--- src/rtl/flex_xy_scan.sv ---
// Raster scan of (x, y) work coordinates over a programmable region.
// It uses a programmable horizontal stride and valid/ready output handshaking.
module flex_xy_scan #(
    parameter int unsigned NUM_X_BITS = 10,
    parameter int unsigned NUM_Y_BITS = 10
) (
    input  logic                  clk,
    input  logic                  rst,
    input  logic                  clear,
    input  logic                  start,
    input  logic [NUM_X_BITS-1:0] x_max,
    input  logic [NUM_Y_BITS-1:0] y_max,
    input  logic [NUM_X_BITS-1:0] x_step,
    input  logic                  out_ready,
    output logic                  out_valid,
    output logic [NUM_X_BITS-1:0] x_out,
    output logic [NUM_Y_BITS-1:0] y_out,
    output logic                  row_last,
    output logic                  last,
    output logic                  busy,
    output logic                  done
);

    localparam int unsigned XW = NUM_X_BITS + 1;

    typedef enum logic [1:0] {
        IDLE = 2'd0,
        SCAN = 2'd1,
        DONE = 2'd2
    } state_t;

    state_t                state;
    logic [NUM_X_BITS-1:0] x_max_l;
    logic [NUM_Y_BITS-1:0] y_max_l;
    logic [NUM_X_BITS-1:0] step_l;
    logic [XW-1:0]         nx;

    // One extra bit on the next-x sum so x_max at all-ones still ends the row.
    assign nx       = XW'(x_out) + XW'(step_l);
    assign row_last = out_valid && (nx > XW'(x_max_l));
    assign last     = row_last && (y_out == y_max_l);

    always_ff @(posedge clk) begin
        if (rst || clear) begin
            state     <= IDLE;
            out_valid <= 1'b0;
            x_out     <= '0;
            y_out     <= '0;
            busy      <= 1'b0;
            done      <= 1'b0;
            x_max_l   <= '0;
            y_max_l   <= '0;
            step_l    <= '0;
        end else begin
            case (state)
                IDLE: begin
                    done <= 1'b0;
                    if (start) begin
                        x_max_l   <= x_max;
                        y_max_l   <= y_max;
                        step_l    <= (x_step == '0) ? NUM_X_BITS'(1) : x_step;
                        x_out     <= '0;
                        y_out     <= '0;
                        out_valid <= 1'b1;
                        busy      <= 1'b1;
                        state     <= SCAN;
                    end
                end
                SCAN: begin
                    if (out_ready) begin
                        if (!row_last) begin
                            x_out <= nx[NUM_X_BITS-1:0];
                        end else if (!last) begin
                            x_out <= '0;
                            y_out <= y_out + NUM_Y_BITS'(1);
                        end else begin
                            x_out     <= '0;
                            y_out     <= '0;
                            out_valid <= 1'b0;
                            busy      <= 1'b0;
                            done      <= 1'b1;
                            state     <= DONE;
                        end
                    end
                end
                DONE: begin
                    done  <= 1'b0;
                    state <= IDLE;
                end
                default: begin
                    out_valid <= 1'b0;
                    busy      <= 1'b0;
                    done      <= 1'b0;
                    state     <= IDLE;
                end
            endcase
        end
    end

endmodule

--- config.mk ---
export PLATFORM = asap7
export DESIGN_NAME = flex_xy_scan
export DESIGN_NICKNAME = d
export VERILOG_FILES = /design/src/rtl/flex_xy_scan.sv
export SDC_FILE = /design/constraint.sdc
export NUM_CORES = 1
export LEC_CHECK = 0
export BUFFER_PORTS_ARGS = -buffer_cell BUFx2_ASAP7_75t_R
export CAP_MARGIN = 20
export CORE_MARGIN = 1.2
export CORE_UTILIZATION = 57
export CORNER = BC
export CTS_BUF_LIST = BUFx16f_ASAP7_75t_R
export DETAILED_ROUTE_END_ITERATION = 8
export PLACE_DENSITY_LB_ADDON = 0.1
export SYNTH_ARGS = -nofsm -noshare
export SYNTH_HDL_FRONTEND = slang
export SYNTH_SLANG_ARGS = --single-unit
export TNS_END_PERCENT = 20
--- constraint.sdc ---
# times in ps, capacitances in fF
create_clock -name clk -period 510 [get_ports clk]
set_clock_uncertainty 10 [all_clocks]
set_input_delay 25.5 -clock clk [delete_from_list [all_inputs] [get_ports clk]]
set_output_delay 25.5 -clock clk [all_outputs]
set_load 0.5 [all_outputs]
* Yosys cells after proc, flatten, opt, wreduce, memory -nomap -nowiden
Index checks and enable logic that the tools add are counted.
Storage, ports and cells: register bits 54, latch bits 0, RAM bits 0, bits in read-only memories 0, input bits 35, memories kept 0
Cells by class: add/subtract/negate cells 2, multiply operators 0, divide/modulo/power cells 0, $lt $le $gt $ge 1, equal/unequal tests 7, shift operators 0, muxes and demuxes 19, bitwise logic cells 2, reduce and logical (&&, ||, !) cells 13
Operators by type and width (number):
- 10-bit 2-to-1 mux | 7
- 10-bit one-hot mux with 2 select lines | 2
- 10-bit by 10-bit adder with 11-bit output | 1
- 11-bit by 10-bit > comparator with 1-bit output | 1
- 10-bit by 1-bit adder with 10-bit output (second input constant) | 1
- 10-bit equality test | 1
- 10-bit zero test | 1
- 2-bit 2-to-1 mux | 4
- 2-bit != test (second input constant) | 4
- 4-bit AND reduction | 2
- 3-bit AND reduction | 2
- 5-bit AND reduction | 1
- 1-bit 2-to-1 mux | 4
- 2-bit one-hot mux with 2 select lines | 1
- 1-bit one-hot mux with 3 select lines | 1
- 2-bit by 1-bit equality test with 1-bit output (second input constant) | 1
- 2-bit equality test (second input constant) | 1
- 1-bit logical AND | 2
- 2-bit zero test | 1
- 1-bit inverter | 2
- 2-bit AND reduction | 1
- 2-bit nonzero test | 1
- 2-bit OR reduction | 1
- 1-bit logical OR | 1

* Logic depth before layout (Yosys ltp)
Gate-level depths: netlist of the first run.
word-level depth 8, gate-level depth with buffers 14, depth with buffers taken out 12

* Worst setup path before layout of the first run
No wires, ideal clock.
kind reg2reg, start point reg x_out[0], end point reg x_out[2], library setup time 15.1 ps, arrival 338.1 ps, path slack 146.8 ps, stages on the path, launching flop included 15, buffers on the path 2, path through DFFHQNx1 NOR2x1 FAx1 XNOR2x2 XNOR2x1 AO22x1 OR4x1 OR4x1 NAND3x1 OA21x2 OA21x2 BUFx6f BUFx12f AND3x1 OA21x2
On the way: word-level cells in the longest chain between the ends 6
RTL lines:
- from (decl) | line 16 | output logic [NUM_X_BITS-1:0] x_out,
- from (signal assigned) | line 72 | x_out <= nx[NUM_X_BITS-1:0];
- 10-bit by 10-bit adder with 11-bit output (*) | line 39 | assign nx = XW'(x_out) + XW'(step_l);
- 11-bit by 10-bit > comparator with 1-bit output | line 40 | assign row_last = out_valid && (nx > XW'(x_max_l));
- 1-bit logical AND | line 40
- 10-bit 2-to-1 mux (*) | line 71 | if (!row_last) begin
- 10-bit 2-to-1 mux (*) | line 70 | if (out_ready) begin
- 10-bit one-hot mux with 2 select lines (*) | line 55 | case (state)
Every way passes the cells marked *; elsewhere a longest branch is shown, timed or not. The select of a mux whose other input is x is not followed. A chain may end at the register's enable or synchronous reset.

* Worst setup path after layout of the first run
start point reg x_out[0], end point reg x_out[4]
Same word-level chain as after synthesis.

==> results of run 1 <==
[through the flow]
step,std cells,setup slack [ps],total power [mW],util
floorplan,402,147,0.237,-
global placement,506,135,0.245,0.643
detailed placement,506,129,0.245,0.643
CTS,515,133,0.421,0.671
global route,519,120,0.429,0.674
finish,519,131,0.421,0.674
[area by class of cell]
| type | count | share of cell area |
|---|---|---|
| multi-input cells | 284 | 0.548 |
| flip-flops and latches | 54 | 0.268 |
| repair buffers | 65 | 0.0808 |
| well taps | 68 | 0.0337 |
| clock buffers | 6 | 0.0327 |
| inverters | 40 | 0.0297 |
| clock inverters | 2 | 0.00719 |
[placed cells by master, fill, tap and decap left out, types with 2 or more instances in the layout]
| master | n |
|---|---|
| OAI21x1_ASAP7_75t_R | 6 |
| OA211x2_ASAP7_75t_R | 36 |
| NOR3x1_ASAP7_75t_R | 3 |
| NAND3x1_ASAP7_75t_R | 3 |
| OR3x1_ASAP7_75t_R | 12 |
| OR4x1_ASAP7_75t_R | 9 |
| AO221x1_ASAP7_75t_R | 5 |
| NAND2x1_ASAP7_75t_R | 36 |
| DFFHQNx1_ASAP7_75t_R | 54 |
| AO21x1_ASAP7_75t_R | 9 |
| AND5x1_ASAP7_75t_R | 3 |
| OA21x2_ASAP7_75t_R | 24 |
| MAJx2_ASAP7_75t_R | 4 |
| AO22x1_ASAP7_75t_R | 3 |
| OA22x2_ASAP7_75t_R | 3 |
| OA221x2_ASAP7_75t_R | 2 |
| AND2x2_ASAP7_75t_R | 19 |
| NOR2x1_ASAP7_75t_R | 10 |
| AO211x2_ASAP7_75t_R | 3 |
| INVx1_ASAP7_75t_R | 40 |
| BUFx2_ASAP7_75t_R | 64 |
| AND3x1_ASAP7_75t_R | 18 |
| AND4x1_ASAP7_75t_R | 8 |
| OR2x2_ASAP7_75t_R | 16 |
| XNOR2x1_ASAP7_75t_R | 5 |
| AOI221x1_ASAP7_75t_R | 2 |
| XNOR2x2_ASAP7_75t_R | 15 |
| AOI21x1_ASAP7_75t_R | 4 |
| XOR2x2_ASAP7_75t_R | 13 |
| OR5x1_ASAP7_75t_R | 4 |
| BUFx16f_ASAP7_75t_R | 6 |
| AOI22x1_ASAP7_75t_R | 3 |
[cell usage after synthesis (6+ instances only)]
cell / count / area (µm²)
BUFx2_ASAP7_75t_R: 16 / 1.17
XNOR2x2_ASAP7_75t_R: 15 / 2.41
OAI21x1_ASAP7_75t_R: 6 / 0.700
XOR2x2_ASAP7_75t_R: 13 / 2.08
OR3x1_ASAP7_75t_R: 12 / 1.05
AND4x1_ASAP7_75t_R: 8 / 0.816
NAND2x1_ASAP7_75t_R: 36 / 3.15
AND2x2_ASAP7_75t_R: 19 / 1.66
NOR2x1_ASAP7_75t_R: 10 / 0.875
INVx1_ASAP7_75t_R: 40 / 1.75
OR2x2_ASAP7_75t_R: 16 / 1.40
AND3x1_ASAP7_75t_R: 18 / 1.57
OA21x2_ASAP7_75t_R: 24 / 2.45
OA211x2_ASAP7_75t_R: 36 / 4.20
DFFHQNx1_ASAP7_75t_R: 54 / 15.7
OR4x1_ASAP7_75t_R: 9 / 0.919
BUFx6f_ASAP7_75t_R: 6 / 0.875
AO21x1_ASAP7_75t_R: 9 / 0.787
[state kept, by name, indices dropped and copies added (netlist names)]
register and count:
y_out 10, done 1, busy 1, step_l 10, x_out 10, state 2
y_max_l 10, x_max_l 10
[power by group through the flow]
stage | clock [mW] | sequential [mW] | combinational [mW]
finish | 0.179 | 0.172 | 0.0694
global route | 0.184 | 0.173 | 0.0725
detailed placement | 0 | 0.177 | 0.0681
global placement | 0 | 0.177 | 0.0675
floorplan | 0 | 0.175 | 0.0612
CTS | 0.180 | 0.173 | 0.0686
[what timing repair did]
| action | 4_1_cts | 5_1_grt |
|---|---|---|
| setup buffers | 0 | 0 |
| hold buffers | 1 | 4 |
| hold endpoints to repair | 1 | 4 |
[routing by layer]
| layer | global-route usage | wire length (µm) | vias up |
|---|---|---|---|
| M7 | 0 | 0 | - |
| M6 | 0 | 0 | 0 |
| M5 | 0.0201 | 33 | 0 |
| M4 | 0.0315 | 110 | 37 |
| M3 | 0.169 | 465 | 225 |
| M2 | 0.215 | 421 | 2028 |
| M1 | - | - | 1498 |
[cells by family after synthesis]
family / share of synthesized area
adder cells (fa/ha/maj): 0.0140
buffers and inverters: 0.0794
AND/OR/NAND/NOR: 0.256
flip-flops: 0.302
XOR/XNOR: 0.103
AO/OA/AOI/OAI: 0.246
[how the worst max path moves through the flow]
stage / from / endpoint
3_3_place_gp: x_out[0] / x_out[4]
5_1_grt: x_out[0] / x_out[4]
2_1_floorplan: x_out[0] / x_out[2]
4_1_cts: x_out[0] / x_out[4]
3_5_place_dp: x_out[0] / x_out[4]
6_report: x_out[0] / x_out[4]
[worst max-delay path, delay by kind of cell, from the launching register on]
kind	cells	cell delay (ps)
AOI/OAI and AO/OA	4	105
xor gates and xnor gates	2	52
adders and majority gates	1	34
and+or+nand+nor	5	115
DFF	1	49
==> tab_implementation.tex, run 1 <==
\begin{tabular}{lr}
\hline
Metric & Value \\
\hline
\multicolumn{2}{l}{\textbf{Drt}} \\
\quad Number of remaining DRC errors & 0 \\
\quad Initial DRT Pass Iterations & 4 \\
\quad Initial drt markers & 124 \\
\quad Count of nets left with antenna violations after detail routing & 0 \\
\quad Post-detailed-route via-to-cell ratio & 7.30 \\
\quad Wire per inst & 1.98 µm \\
\quad Aggregate routed wire length & 1030 µm \\
\quad Via Count & 3788 \\
\multicolumn{2}{l}{\textbf{Critical path}} \\
\quad Longest individual stage delay on the worst path & 49 ps \\
\quad Most used cell along the critical path & OA21x2\_ASAP7\_75t\_R \\
\quad Endpoint of the worst register-to-register path & x\_out[4] \\
\quad Arr. time, crit path & 392 ps \\
\quad Endpoint type of the worst setup path & flop \\
\quad Kind of start point of the critical path & flop \\
\quad Crit-path cells & NOR2x1, FAx1, XNOR2x2, XNOR2x1, AO22x1, OR4x1, OR4x1, NAND3x1, OA21x2, OA21x2, AND4x1, OA21x2 \\
\quad FF-to-FF Start & x\_out[0] \\
\quad Worst setup path category & reg -> reg \\
\quad Data required time at the worst endpoint & 523 ps \\
\quad Highest net fanout along the worst path & 19 \\
\quad Worst path slowest cell & DFFHQNx1\_ASAP7\_75t\_R \\
\quad R2R setup slack & 131 ps \\
\quad Worst Reg-to-Reg Cells & 12 \\
\multicolumn{2}{l}{\textbf{Pwr}} \\
\quad Design internal power & 0.311 mW \\
\quad Net switching power & 0.110 mW \\
\quad Switching share of power & 0.261 \\
\quad Leakage & 39.9 nW \\
\quad Ratio of total power to cell area & 7160 nW/µm² \\
\quad Power share of the clock group & 0.426 \\
\quad Gate power share & 0.165 \\
\quad Flop pwr share & 0.409 \\
\quad Highest ir drop seen on vdd & 3510 µV \\
\multicolumn{2}{l}{\textbf{STA}} \\
\quad Final Max Slew Viols & 0 \\
\quad Period utilisation layout & 0.743 \\
\quad Hold violation total from the final report & 0 \\
\quad Setup repair after global routing missed its margin & no \\
\quad Post-route setup TNS & 0 ps \\
\quad Fmax & 2640 MHz \\
\quad Total setup violations reported at the end of the flow & 0 \\
\quad Worst slew margin relative to its limit & 0.318 \\
\quad Worst Tran Pin Value & 218 ps \\
\quad Hold Worst Slack & 0.806 ps \\
\quad Final Critical Period & 379 ps \\
\multicolumn{2}{l}{\textbf{Clocking}} \\
\quad CTS H-Tree Depth & 2 \\
\quad Worst skew pair latency & 35 ps \\
\quad Clock tree from TritonCTS & done \\
\quad Clk root buf & BUFx16f\_ASAP7\_75t\_R \\
\quad CTS clk-pin slew, worst paths & 14 ps \\
\quad CTS Sinks & 54 \\
\quad Count of cells resized by post-cts repair & 0 \\
\quad Maximum buffer depth of the clock tree & 2 \\
\quad Num CTS Buffers & 5 \\
\multicolumn{2}{l}{\textbf{Finish}} \\
\quad Synth-to-layout area growth & 12.8\% \\
\quad Layout net count & 486 \\
\quad Seq. cell area & 15.7 µm² \\
\quad Area of combinational cells with multiple inputs & 32.2 µm² \\
\quad Antenna cells & 0 \\
\quad Fraction of layout cells with a size suffix above 1 & 0.470 \\
\quad Final instance area & 58.8 µm² \\
\quad Layout fillers & 469 \\
\multicolumn{2}{l}{\textbf{Synthesis}} \\
\quad Sequential share of the synthesized area & 0.302 \\
\quad Register bit total from synthesis & 54 \\
\quad Average footprint of a synthesized cell & 0.130 µm² \\
\quad Async set or reset register ratio after synthesis & 0 \\
\quad Yosys Warn Count & 1 \\
\quad Synth Flop Type & DFFHQNx1\_ASAP7\_75t\_R \\
\quad Synthesized netlist net count & 438 \\
\quad Count of cell types in the netlist & 40 \\
\quad Number of instances in the synthesized netlist & 402 \\
\quad Combined area of all synthesized cells & 52.1 µm² \\
\multicolumn{2}{l}{\textbf{Place}} \\
\quad Final estimated routing congestion in global placement & 0.575 \\
\quad Placed wire-length estimate after detailed placement & 748 µm \\
\quad IO buf count & 59 \\
\quad DP Area & 56.1 µm² \\
\multicolumn{2}{l}{\textbf{Outcome}} \\
\quad Outcome & finished, final reports clean \\
\multicolumn{2}{l}{\textbf{Die}} \\
\quad Initial cell density of the core & 0.597 \\
\quad Vertical die dimension & 12.0 µm \\
\quad Die area & 143 µm² \\
\quad X dimension of the die & 12.0 µm \\
\quad Standard-cell row count & 34 \\
\quad Core area & 87.2 µm² \\
\quad Num ports & 60 \\
\multicolumn{2}{l}{\textbf{GRT}} \\
\quad Total routing usage reported by global routing & 0.0892 \\
\quad First-pass GRT wire length & 1630 µm \\
\quad Grt total ovfl & 0 \\
\quad Vias in the first global route & 3512 \\
\quad Maximum number of pins on one net before global-route repair & 53 \\
\multicolumn{2}{l}{\textbf{Hold path}} \\
\quad Endpoint of the worst hold-timing path & y\_max\_l[1] \\
\quad Startpoint of the most critical hold path & y\_max[1] \\
\quad Class of the most critical hold timing path & in -> reg \\
\quad Cell count of the worst hold path & 2 \\
\multicolumn{2}{l}{\textbf{Job}} \\
\quad Max\_cap viols & 0 \\
\hline
\end{tabular}
No activity file was read; power rests on OpenSTA's default activity.
==> inputs of run 2 (changes only) <==
- CORE_UTILIZATION: 57 -> 52
- clock period: 510 -> 310 ps (I/O delays scaled with it)
==> run 2 against run 1 <==
  * The run now ends with negative setup slack unresolved
  * Via count is 9.6% higher
  * Hold slack improved by 2.2 ps
  * Sequential share of layout area fell by 2.8 points
  * Non-clock buffer count up 78
  * Final area grew 12%
  * Critical path depth increased by 1
  * Flip-flop and latch count did not move
  * Cell count rose by 16%
  * Clock-buffer cell count down 1
  * Sequential power up 65%
  * Combinational power increased by 120%
  * Clock power is 43% higher
  * Largest cell class unchanged
==> tab_implementation.tex, run 2 (synthesis results as in run 1) <==
\begin{tabular}{lr}
\hline
Metric & Value \\
\hline
\multicolumn{2}{l}{\textbf{Outcome}} \\
\quad Outcome & finished with violations \\
\quad Failing checks & negative setup slack \\
\multicolumn{2}{l}{\textbf{Critical path}} \\
\quad Crit-path cells & NOR2x1, FAx1, XNOR2x2, XNOR2x1, AO22x2, OR4x1, OR4x1, AO211x2, OA31x2, OA211x2, BUFx6f, AO21x1, OA211x2 \\
\quad Bufs and invs on worst path & 1 (+1) \\
\quad FF-to-FF Start & x\_out[0] \\
\quad Longest individual stage delay on the worst path & 40 ps (-9 ps) \\
\quad Worst path slowest cell & DFFHQNx1\_ASAP7\_75t\_R \\
\quad Highest net fanout along the worst path & 5 (-14) \\
\quad Data required time at the worst endpoint & 331 ps (-193 ps) \\
\quad Arr. time, crit path & 375 ps (-17 ps) \\
\quad Worst setup path category & reg -> reg \\
\quad Kind of start point of the critical path & flop \\
\quad Crit-path leading delay family & compound AO/OA/AOI/OAI gates \\
\quad Worst Setup SP & x\_out[0] \\
\quad Endpoint type of the worst setup path & flop \\
\multicolumn{2}{l}{\textbf{Pwr}} \\
\quad Flop pwr share & 0.410 (about the same) \\
\quad Net switching power & 0.182 mW (+66\%) \\
\quad Gate power share & 0.218 (+0.053) \\
\quad Highest ir drop seen on vdd & 7440 µV (+110\%) \\
\quad Power share of the clock group & 0.372 (-0.054) \\
\quad Design internal power & 0.507 mW (+63\%) \\
\quad Leakage & 48.0 nW (+20\%) \\
\quad Ratio of total power to cell area & 10500 nW/µm² (+47\%) \\
\quad Switching share of power & 0.264 (+0.00297) \\
\multicolumn{2}{l}{\textbf{Clocking}} \\
\quad CTS Sinks & 54 (unchanged) \\
\quad Num CTS Buffers & 5 (unchanged) \\
\quad Maximum buffer depth of the clock tree & 2 (unchanged) \\
\quad Worst skew pair latency & 34 ps (about the same) \\
\quad CTS H-Tree Depth & 2 (unchanged) \\
\quad Clock tree from TritonCTS & done \\
\quad CTS clk-pin slew, worst paths & 11 ps (-3 ps) \\
\quad Clk root buf & BUFx16f\_ASAP7\_75t\_R \\
\multicolumn{2}{l}{\textbf{GRT}} \\
\quad Vias in the first global route & 3987 (+14\%) \\
\quad Maximum number of pins on one net before global-route repair & 53 (unchanged) \\
\quad First-pass GRT wire length & 1790 µm (+9.4\%) \\
\quad Total routing usage reported by global routing & 0.0903 (+0.00113) \\
\quad Grt total ovfl & 0 (unchanged) \\
\multicolumn{2}{l}{\textbf{Place}} \\
\quad Final estimated routing congestion in global placement & 0.527 (-8.3\%) \\
\quad IO buf count & 59 (unchanged) \\
\quad Placed wire-length estimate after detailed placement & 837 µm (+12\%) \\
\quad DP Area & 61.3 µm² (+9.2\%) \\
\quad Post-Place Worst Slack & -56.8 ps (-186 ps) \\
\multicolumn{2}{l}{\textbf{Drt}} \\
\quad Wire per inst & 1.86 µm (-6.1\%) \\
\quad Via Count & 4153 (+9.6\%) \\
\quad Aggregate routed wire length & 1120 µm (+8.7\%) \\
\quad Initial drt markers & 65 (-48\%) \\
\quad Post-detailed-route via-to-cell ratio & 6.91 (-5.3\%) \\
\quad Number of remaining DRC errors & 0 (unchanged) \\
\quad Initial DRT Pass Iterations & 4 (unchanged) \\
\quad Count of nets left with antenna violations after detail routing & 0 (unchanged) \\
\multicolumn{2}{l}{\textbf{Finish}} \\
\quad Synth-to-layout area growth & 26.0\% \\
\quad Most used cells in the layout excluding fill and tap cells & BUFx2\_ASAP7\_75t\_R (81), DFFHQNx1\_ASAP7\_75t\_R (54), BUFx3\_ASAP7\_75t\_R (54) \\
\quad Leading cell type in the layout, fill and taps excluded & BUFx2\_ASAP7\_75t\_R \\
\quad Fraction of layout cells with a size suffix above 1 & 0.556 (+0.0857) \\
\quad Final instance area & 65.7 µm² (+12\%) \\
\quad Layout net count & 564 (+16\%) \\
\quad Layout fillers & 533 (+14\%) \\
\quad Antenna cells & 0 (unchanged) \\
\multicolumn{2}{l}{\textbf{Die}} \\
\quad Initial cell density of the core & 0.540 (-0.0577) \\
\quad Core area & 96.6 µm² (+11\%) \\
\quad Standard-cell row count & 36 (+5.9\%) \\
\quad Num ports & 60 (unchanged) \\
\quad Vertical die dimension & 12.4 µm (+3.8\%) \\
\quad X dimension of the die & 12.4 µm (+3.8\%) \\
\quad Die area & 154 µm² (+7.6\%) \\
\multicolumn{2}{l}{\textbf{Hold path}} \\
\quad Startpoint of the most critical hold path & clear \\
\quad Class of the most critical hold timing path & in -> reg \\
\multicolumn{2}{l}{\textbf{STA}} \\
\quad Final Critical Period & 354 ps (-24.7 ps) \\
\quad Period utilisation layout & 1.14 (+0.400) \\
\quad Fmax & 2820 MHz (+7.0\%) \\
\quad Worst Tran Pin Value & 130 ps (-88.5 ps) \\
\quad Setup repair after global routing missed its margin & yes \\
\quad Hold violation total from the final report & 0 (unchanged) \\
\quad Worst Slack Setup Final & -44.2 ps (-175 ps) \\
\quad Total setup violations reported at the end of the flow & 26 (+26) \\
\quad Worst slew margin relative to its limit & 0.595 (+0.276) \\
\quad Final Max Slew Viols & 0 (unchanged) \\
\multicolumn{2}{l}{\textbf{Job}} \\
\quad Max\_cap viols & 0 (unchanged) \\
\hline
\end{tabular}
[run 2: cell types whose count changed in the layout (fill, tap and decap cells not counted), sizes merged]
cell	delta
CKINVDC	-1
BUF	+77
INV	+2
[run 2: timing repair]
item,CTS,global route
pin swaps,10,2
gates resized for setup,3,6
cloned,1,0
hold endpoints to repair,23,0
hold buffers,24,0
endpoints found under the setup margin,26,26
setup buffers,2,2
[run 2: worst register-to-register path, stage by stage (launching register included)]
cell                  delay (ps)
DFFHQNx1_ASAP7_75t_R          40
NOR2x1_ASAP7_75t_R            15
FAx1_ASAP7_75t_R              32
XNOR2x2_ASAP7_75t_R           33
XNOR2x1_ASAP7_75t_R           19
AO22x2_ASAP7_75t_R            22
OR4x1_ASAP7_75t_R             23
OR4x1_ASAP7_75t_R             31
AO211x2_ASAP7_75t_R           21
OA31x2_ASAP7_75t_R            16
OA211x2_ASAP7_75t_R           33
BUFx6f_ASAP7_75t_R            18
AO21x1_ASAP7_75t_R            15
OA211x2_ASAP7_75t_R           24
[run 2: final timing paths]
check                           endpoint  slack (ps)  depth (start not counted)
worst max register to register  y_out[4]         -44                         13
worst min register to register      done          43                          2
worst max-delay path            y_out[4]         -44                         13
worst min-delay path            state[1]           3                          4
[run 2: layout make-up]
class / instances / area (µm²) / area share
Clock buffer: 5 / 1.60 / 0.0244
Clock inverter: 3 / 0.204 / 0.00311
Inverter: 40 / 1.78 / 0.0271
Multi-Input combinational cell: 284 / 32.4 / 0.494
Sequential cell: 54 / 15.7 / 0.240
Tap cell: 72 / 2.10 / 0.0320
Timing Repair Buffer: 143 / 11.8 / 0.180
[run 2: stage by stage]
| stage | power, mW | utilization | hold slack [ps] | std cells | TNS [ps] |
|---|---|---|---|---|---|
| floorplan | 0.389 | - | 11.4 | 402 | -964 |
| global placement | 0.421 | 0.634 | 25.9 | 564 | -843 |
| detailed placement | 0.422 | 0.634 | 26.1 | 564 | -973 |
| CTS | 0.684 | 0.675 | 1.70 | 599 | -766 |
| global route | 0.704 | 0.680 | 2.42 | 601 | -1046 |
| finish | 0.689 | 0.680 | 2.98 | 601 | -868 |
[run 2: power groups by stage]
stage	clock network (mW)	logic (mW)	registers, mW
after floorplan	0	0.101	0.289
after global placement	0	0.132	0.290
after detailed placement	0	0.133	0.290
after CTS	0.258	0.142	0.283
after global routing	0.265	0.156	0.283
final	0.256	0.150	0.283
[run 2: layer usage]
metal / track usage / part of all wire / wire length (µm)
M6: 0 / 0 / 0
M2: 0.208 / 0.40 / 453
M7: 0 / 0 / 0
M4: 0.0330 / 0.10 / 116
M3: 0.178 / 0.47 / 523
M5: 0.0205 / 0.024 / 27
==> inputs of run 3 (changes only) <==
- ABC_AREA: not set -> 1
- CORE_UTILIZATION: 52 -> 53
==> run 3 against run 2 <==
  * The run still ends with negative setup slack unresolved
  * Final area grew 7.3%
  * Critical path type unchanged
  * Combinational power grew 18%
  * Die area rose by 4.1%
  * Cell count rose by 11%
  * Via count is 2.3% higher
  * Non-clock buffer count grew 11
  * Clock power increased by 2%
  * Sequential share of layout area fell by 1.6 points
  * Highest routed layer unchanged
==> tab_implementation.tex, run 3 <==
\begin{tabular}{lr}
\hline
Metric & Value \\
\hline
\multicolumn{2}{l}{\textbf{Outcome}} \\
\quad Outcome & finished with violations \\
\quad Failing checks & negative setup slack \\
\multicolumn{2}{l}{\textbf{Place}} \\
\quad IO buf count & 59 (unchanged) \\
\quad Placed wire-length estimate after detailed placement & 905 µm (+8.0\%) \\
\quad Post-Place Worst Slack & -9.34 ps (+47.4 ps) \\
\quad Final estimated routing congestion in global placement & 0.568 (+7.9\%) \\
\quad Placed instance count & 608 (+7.8\%) \\
\multicolumn{2}{l}{\textbf{Hold path}} \\
\quad Endpoint of the worst hold-timing path & x\_max\_l[6] \\
\quad Cell count of the worst hold path & 3 (-1) \\
\quad Class of the most critical hold timing path & in -> reg \\
\quad Startpoint of the most critical hold path & x\_max[6] \\
\multicolumn{2}{l}{\textbf{GRT}} \\
\quad First-pass GRT wire length & 1970 µm (+10\%) \\
\quad Grt total ovfl & 0 (unchanged) \\
\quad Vias in the first global route & 4249 (+6.6\%) \\
\quad Maximum number of pins on one net before global-route repair & 32 (-40\%) \\
\quad Total routing usage reported by global routing & 0.0928 (+0.00252) \\
\multicolumn{2}{l}{\textbf{Critical path}} \\
\quad Endpoint of the worst register-to-register path & y\_out[6] \\
\quad Worst Reg-to-Reg Cells & 18 (+5) \\
\quad Worst path slowest cell & DFFHQNx2\_ASAP7\_75t\_R \\
\quad Data required time at the worst endpoint & 322 ps (-9 ps) \\
\quad Kind of start point of the critical path & flop \\
\quad Highest net fanout along the worst path & 4 (-1) \\
\quad Worst setup path category & reg -> reg \\
\quad Endpoint type of the worst setup path & flop \\
\quad R2R setup slack & -12 ps (+32 ps) \\
\quad Most used cell along the critical path & OAI21x1\_ASAP7\_75t\_R \\
\quad Longest individual stage delay on the worst path & 45 ps (+5 ps) \\
\quad FF-to-FF Start & x\_out[0] \\
\quad Arr. time, crit path & 334 ps (-41 ps) \\
\quad Crit-path cells & NOR2x2, FAx1, INVx1, NAND2x1, AOI21x1, AOI21x1, NAND2x1, NAND3x1, OAI21x1, NOR2x1, NAND2x1, OAI21x1, NOR2x2, BUFx3, OAI21x1, BUFx3, OAI21x1, AOI21x1 \\
\multicolumn{2}{l}{\textbf{STA}} \\
\quad Worst Tran Pin Value & 159 ps (+29.8 ps) \\
\quad Period utilisation layout & 1.04 (-0.102) \\
\quad Worst Slack Setup Final & -12.4 ps (+31.8 ps) \\
\quad Fmax & 3100 MHz (+9.9\%) \\
\quad Post-route setup TNS & -163 ps (+705 ps) \\
\quad Final Max Slew Viols & 0 (unchanged) \\
\quad Total setup violations reported at the end of the flow & 18 (-31\%) \\
\quad Final Critical Period & 322 ps (-31.8 ps) \\
\quad Hold violation total from the final report & 0 (unchanged) \\
\quad Worst slew margin relative to its limit & 0.502 (-0.0930) \\
\quad Setup repair after global routing missed its margin & yes \\
\multicolumn{2}{l}{\textbf{Synthesis}} \\
\quad Synthesized netlist net count & 487 (+11\%) \\
\quad Top-area cell type share of the netlist area & 0.282 (-0.0201) \\
\quad Average footprint of a synthesized cell & 0.124 µm² (-4.5\%) \\
\quad Synth Flop Type & DFFHQNx1\_ASAP7\_75t\_R \\
\quad Dominant combinational cell family by area after synthesis & compound AO/OA/AOI/OAI gates \\
\quad Cell type with the highest aggregate area in the netlist & DFFHQNx1\_ASAP7\_75t\_R \\
\quad Combined area of all synthesized cells & 55.8 µm² (+7.1\%) \\
\quad Area fraction in compound gates after synthesis & 0.279 (+0.0330) \\
\quad Yosys Warn Count & 1 (unchanged) \\
\quad Most numerous cell in the Yosys netlist & INVx1\_ASAP7\_75t\_R \\
\quad Count of cell types in the netlist & 32 (-20\%) \\
\quad Async set or reset register ratio after synthesis & 0 (unchanged) \\
\quad Share of synthesized cell area in full adder, half adder and majority cells & 0.00601 (-0.00798) \\
\quad Number of instances in the synthesized netlist & 451 (+12\%) \\
\quad Top post-synthesis cells by count & INVx1\_ASAP7\_75t\_R (70), NAND2x1\_ASAP7\_75t\_R (59), DFFHQNx1\_ASAP7\_75t\_R (54) \\
\quad Xor and xnor area share after synthesis & 0.102 (-0.00137) \\
\quad Dominant cells by area after synthesis & DFFHQNx1\_ASAP7\_75t\_R (28\%), NAND2x1\_ASAP7\_75t\_R (9.2\%), AOI21x1\_ASAP7\_75t\_R (7.7\%) \\
\quad Register bit total from synthesis & 54 (unchanged) \\
\quad Sequential share of the synthesized area & 0.282 (-0.0201) \\
\quad Fraction of the mapped netlist area in simple logic gates & 0.242 (-0.0139) \\
\multicolumn{2}{l}{\textbf{Finish}} \\
\quad Antenna cells & 0 (unchanged) \\
\quad Fraction of layout cells with a size suffix above 1 & 0.448 (-0.108) \\
\quad Most used cells in the layout excluding fill and tap cells & BUFx2\_ASAP7\_75t\_R (103), INVx1\_ASAP7\_75t\_R (70), NAND2x1\_ASAP7\_75t\_R (58) \\
\quad Leading cell type in the layout, fill and taps excluded & BUFx2\_ASAP7\_75t\_R \\
\quad Final design utilization & 0.691 (+0.0112) \\
\quad Non-filler instance count after layout & 668 (+11\%) \\
\quad Layout net count & 629 (+12\%) \\
\quad Synth-to-layout area growth & 26.2\% \\
\multicolumn{2}{l}{\textbf{Clocking}} \\
\quad CTS H-Tree Depth & 2 (unchanged) \\
\quad Clk root buf & BUFx16f\_ASAP7\_75t\_R \\
\quad CTS Sinks & 54 (unchanged) \\
\quad Worst skew pair latency & 34 ps (about the same) \\
\quad Num CTS Buffers & 5 (unchanged) \\
\quad CTS clk-pin slew, worst paths & 11 ps (about the same) \\
\quad Clock tree from TritonCTS & done \\
\quad Maximum buffer depth of the clock tree & 2 (unchanged) \\
\multicolumn{2}{l}{\textbf{Die}} \\
\quad Vertical die dimension & 12.7 µm (+2.0\%) \\
\quad Num ports & 60 (unchanged) \\
\quad Initial cell density of the core & 0.548 (+0.00799) \\
\quad X dimension of the die & 12.7 µm (+2.0\%) \\
\quad Die area & 160 µm² (+4.1\%) \\
\quad Core area & 102 µm² (+5.6\%) \\
\quad Standard-cell row count & 37 (+2.8\%) \\
\multicolumn{2}{l}{\textbf{Drt}} \\
\quad Aggregate routed wire length & 1190 µm (+6.4\%) \\
\quad Total length of routed M3 wires & 591 µm (+13\%) \\
\quad Initial DRT Pass Iterations & 4 (unchanged) \\
\quad Via Count & 4248 (+2.3\%) \\
\quad Total M4 wirelength after detailed routing & 89 µm (-23\%) \\
\quad Wire per inst & 1.78 µm (-4.2\%) \\
\quad Count of nets left with antenna violations after detail routing & 0 (unchanged) \\
\quad Initial drt markers & 75 (+15\%) \\
\quad Detailed-routing wirelength on M2 & 475 µm (+4.9\%) \\
\quad Number of remaining DRC errors & 0 (unchanged) \\
\quad Post-detailed-route via-to-cell ratio & 6.36 (-8.0\%) \\
\multicolumn{2}{l}{\textbf{Pwr}} \\
\quad Design internal power & 0.511 mW (+0.77\%) \\
\quad Highest ir drop seen on vdd & 3600 µV (-52\%) \\
\quad Power share of the clock group & 0.362 (-0.010) \\
\quad Gate power share & 0.244 (+0.026) \\
\quad Flop pwr share & 0.394 (-0.016) \\
\quad Switching share of power & 0.293 (+0.0288) \\
\quad Ratio of total power to cell area & 10300 nW/µm² (-2.3\%) \\
\quad Leakage & 47.8 nW (-0.40\%) \\
\quad Net switching power & 0.211 mW (+16\%) \\
\quad Total Power & 0.723 mW (+4.9\%) \\
\multicolumn{2}{l}{\textbf{Job}} \\
\quad Max\_cap viols & 0 (unchanged) \\
\hline
\end{tabular}
run 3: changes by cell type after synthesis, sizes merged, moves of 12 or more:
cell | before | now
AND3 | 18 | 6
AOI21 | 4 | 37
INV | 40 | 73
NAND2 | 36 | 62
NOR2 | 10 | 36
OA21 | 24 | 36
OA211 | 36 | 12
OAI21 | 6 | 29
OR2 | 16 | 0
OR3 | 13 | 0
run 3: cells by family (layout without fill, tap and decap cells):
kind of cell    count (synthesis)  in the layout
compound gates                134            134
xor+xnor                       35             35
fa+ha+maj                       2              2
buf+inv                        92            235
flops                          54             54
simple gates                  134            134
run 3: metal layers:
layer,up-vias,GRT usage,part of all wire
M3,179,0.194,0.50
M6,0,0,0
M7,-,0,0
M2,2294,0.208,0.40
M1,1739,-,-
M4,36,0.0217,0.075
M5,0,0.0249,0.030
run 3: critical path: cells and delay by family (launching register included):
kind | cells | cell delay [ps]
adder cells (fa/ha/maj) | 1 | 21
flip-flops | 1 | 45
buffers and inverters | 3 | 49
AO/OA/AOI/OAI | 7 | 95
AND/OR/NAND/NOR | 7 | 86
run 3: final cells by class:
class / count / area, µm²
clock buffers: 5 / 1.60
clock inverters: 3 / 0.248
fillers: 578 / 31.5
inverters: 73 / 3.24
multi-input cells: 305 / 35.2
flip-flops and latches: 54 / 15.8
well taps: 74 / 2.16
repair buffers: 154 / 12.3
run 3: stage by stage:
stage,instance area [µm²],hold slack [ps]
floorplan,55.9,11.1
global placement,64.4,22.5
detailed placement,64.4,22.7
CTS,70.2,0.605
global route,70.5,0.785
finish,70.5,1.15
run 3: power by group through the flow:
stage	sequential, mW	clock (mW)	combinational [mW]
floorplan	0.291	0	0.126
global placement	0.292	0	0.158
detailed placement	0.292	0	0.159
CTS	0.285	0.264	0.175
global route	0.285	0.272	0.184
finish	0.285	0.261	0.177
run 3: worst max-delay path by stage:
stage | from | end | slack (ps) | cells after the start
floorplan | step_l[0] | y_out[6] | -19 | 17
global placement | step_l[0] | y_out[8] | -4 | 17
detailed placement | step_l[0] | y_out[8] | -9 | 17
CTS | x_out[0] | row_last | -16 | 15
global route | x_out[0] | row_last | -27 | 15
finish | x_out[0] | y_out[6] | -12 | 18
run 3: repair_timing:
item                                   in CTS  in global routing
gates resized for setup                     6                  2
cloned                                      0                  1
setup buffers                               4                  1
hold buffers                               46                  0
setup endpoints to repair                  22                 26
endpoints found under the hold margin      31                  0
pin swaps                                  11                 15
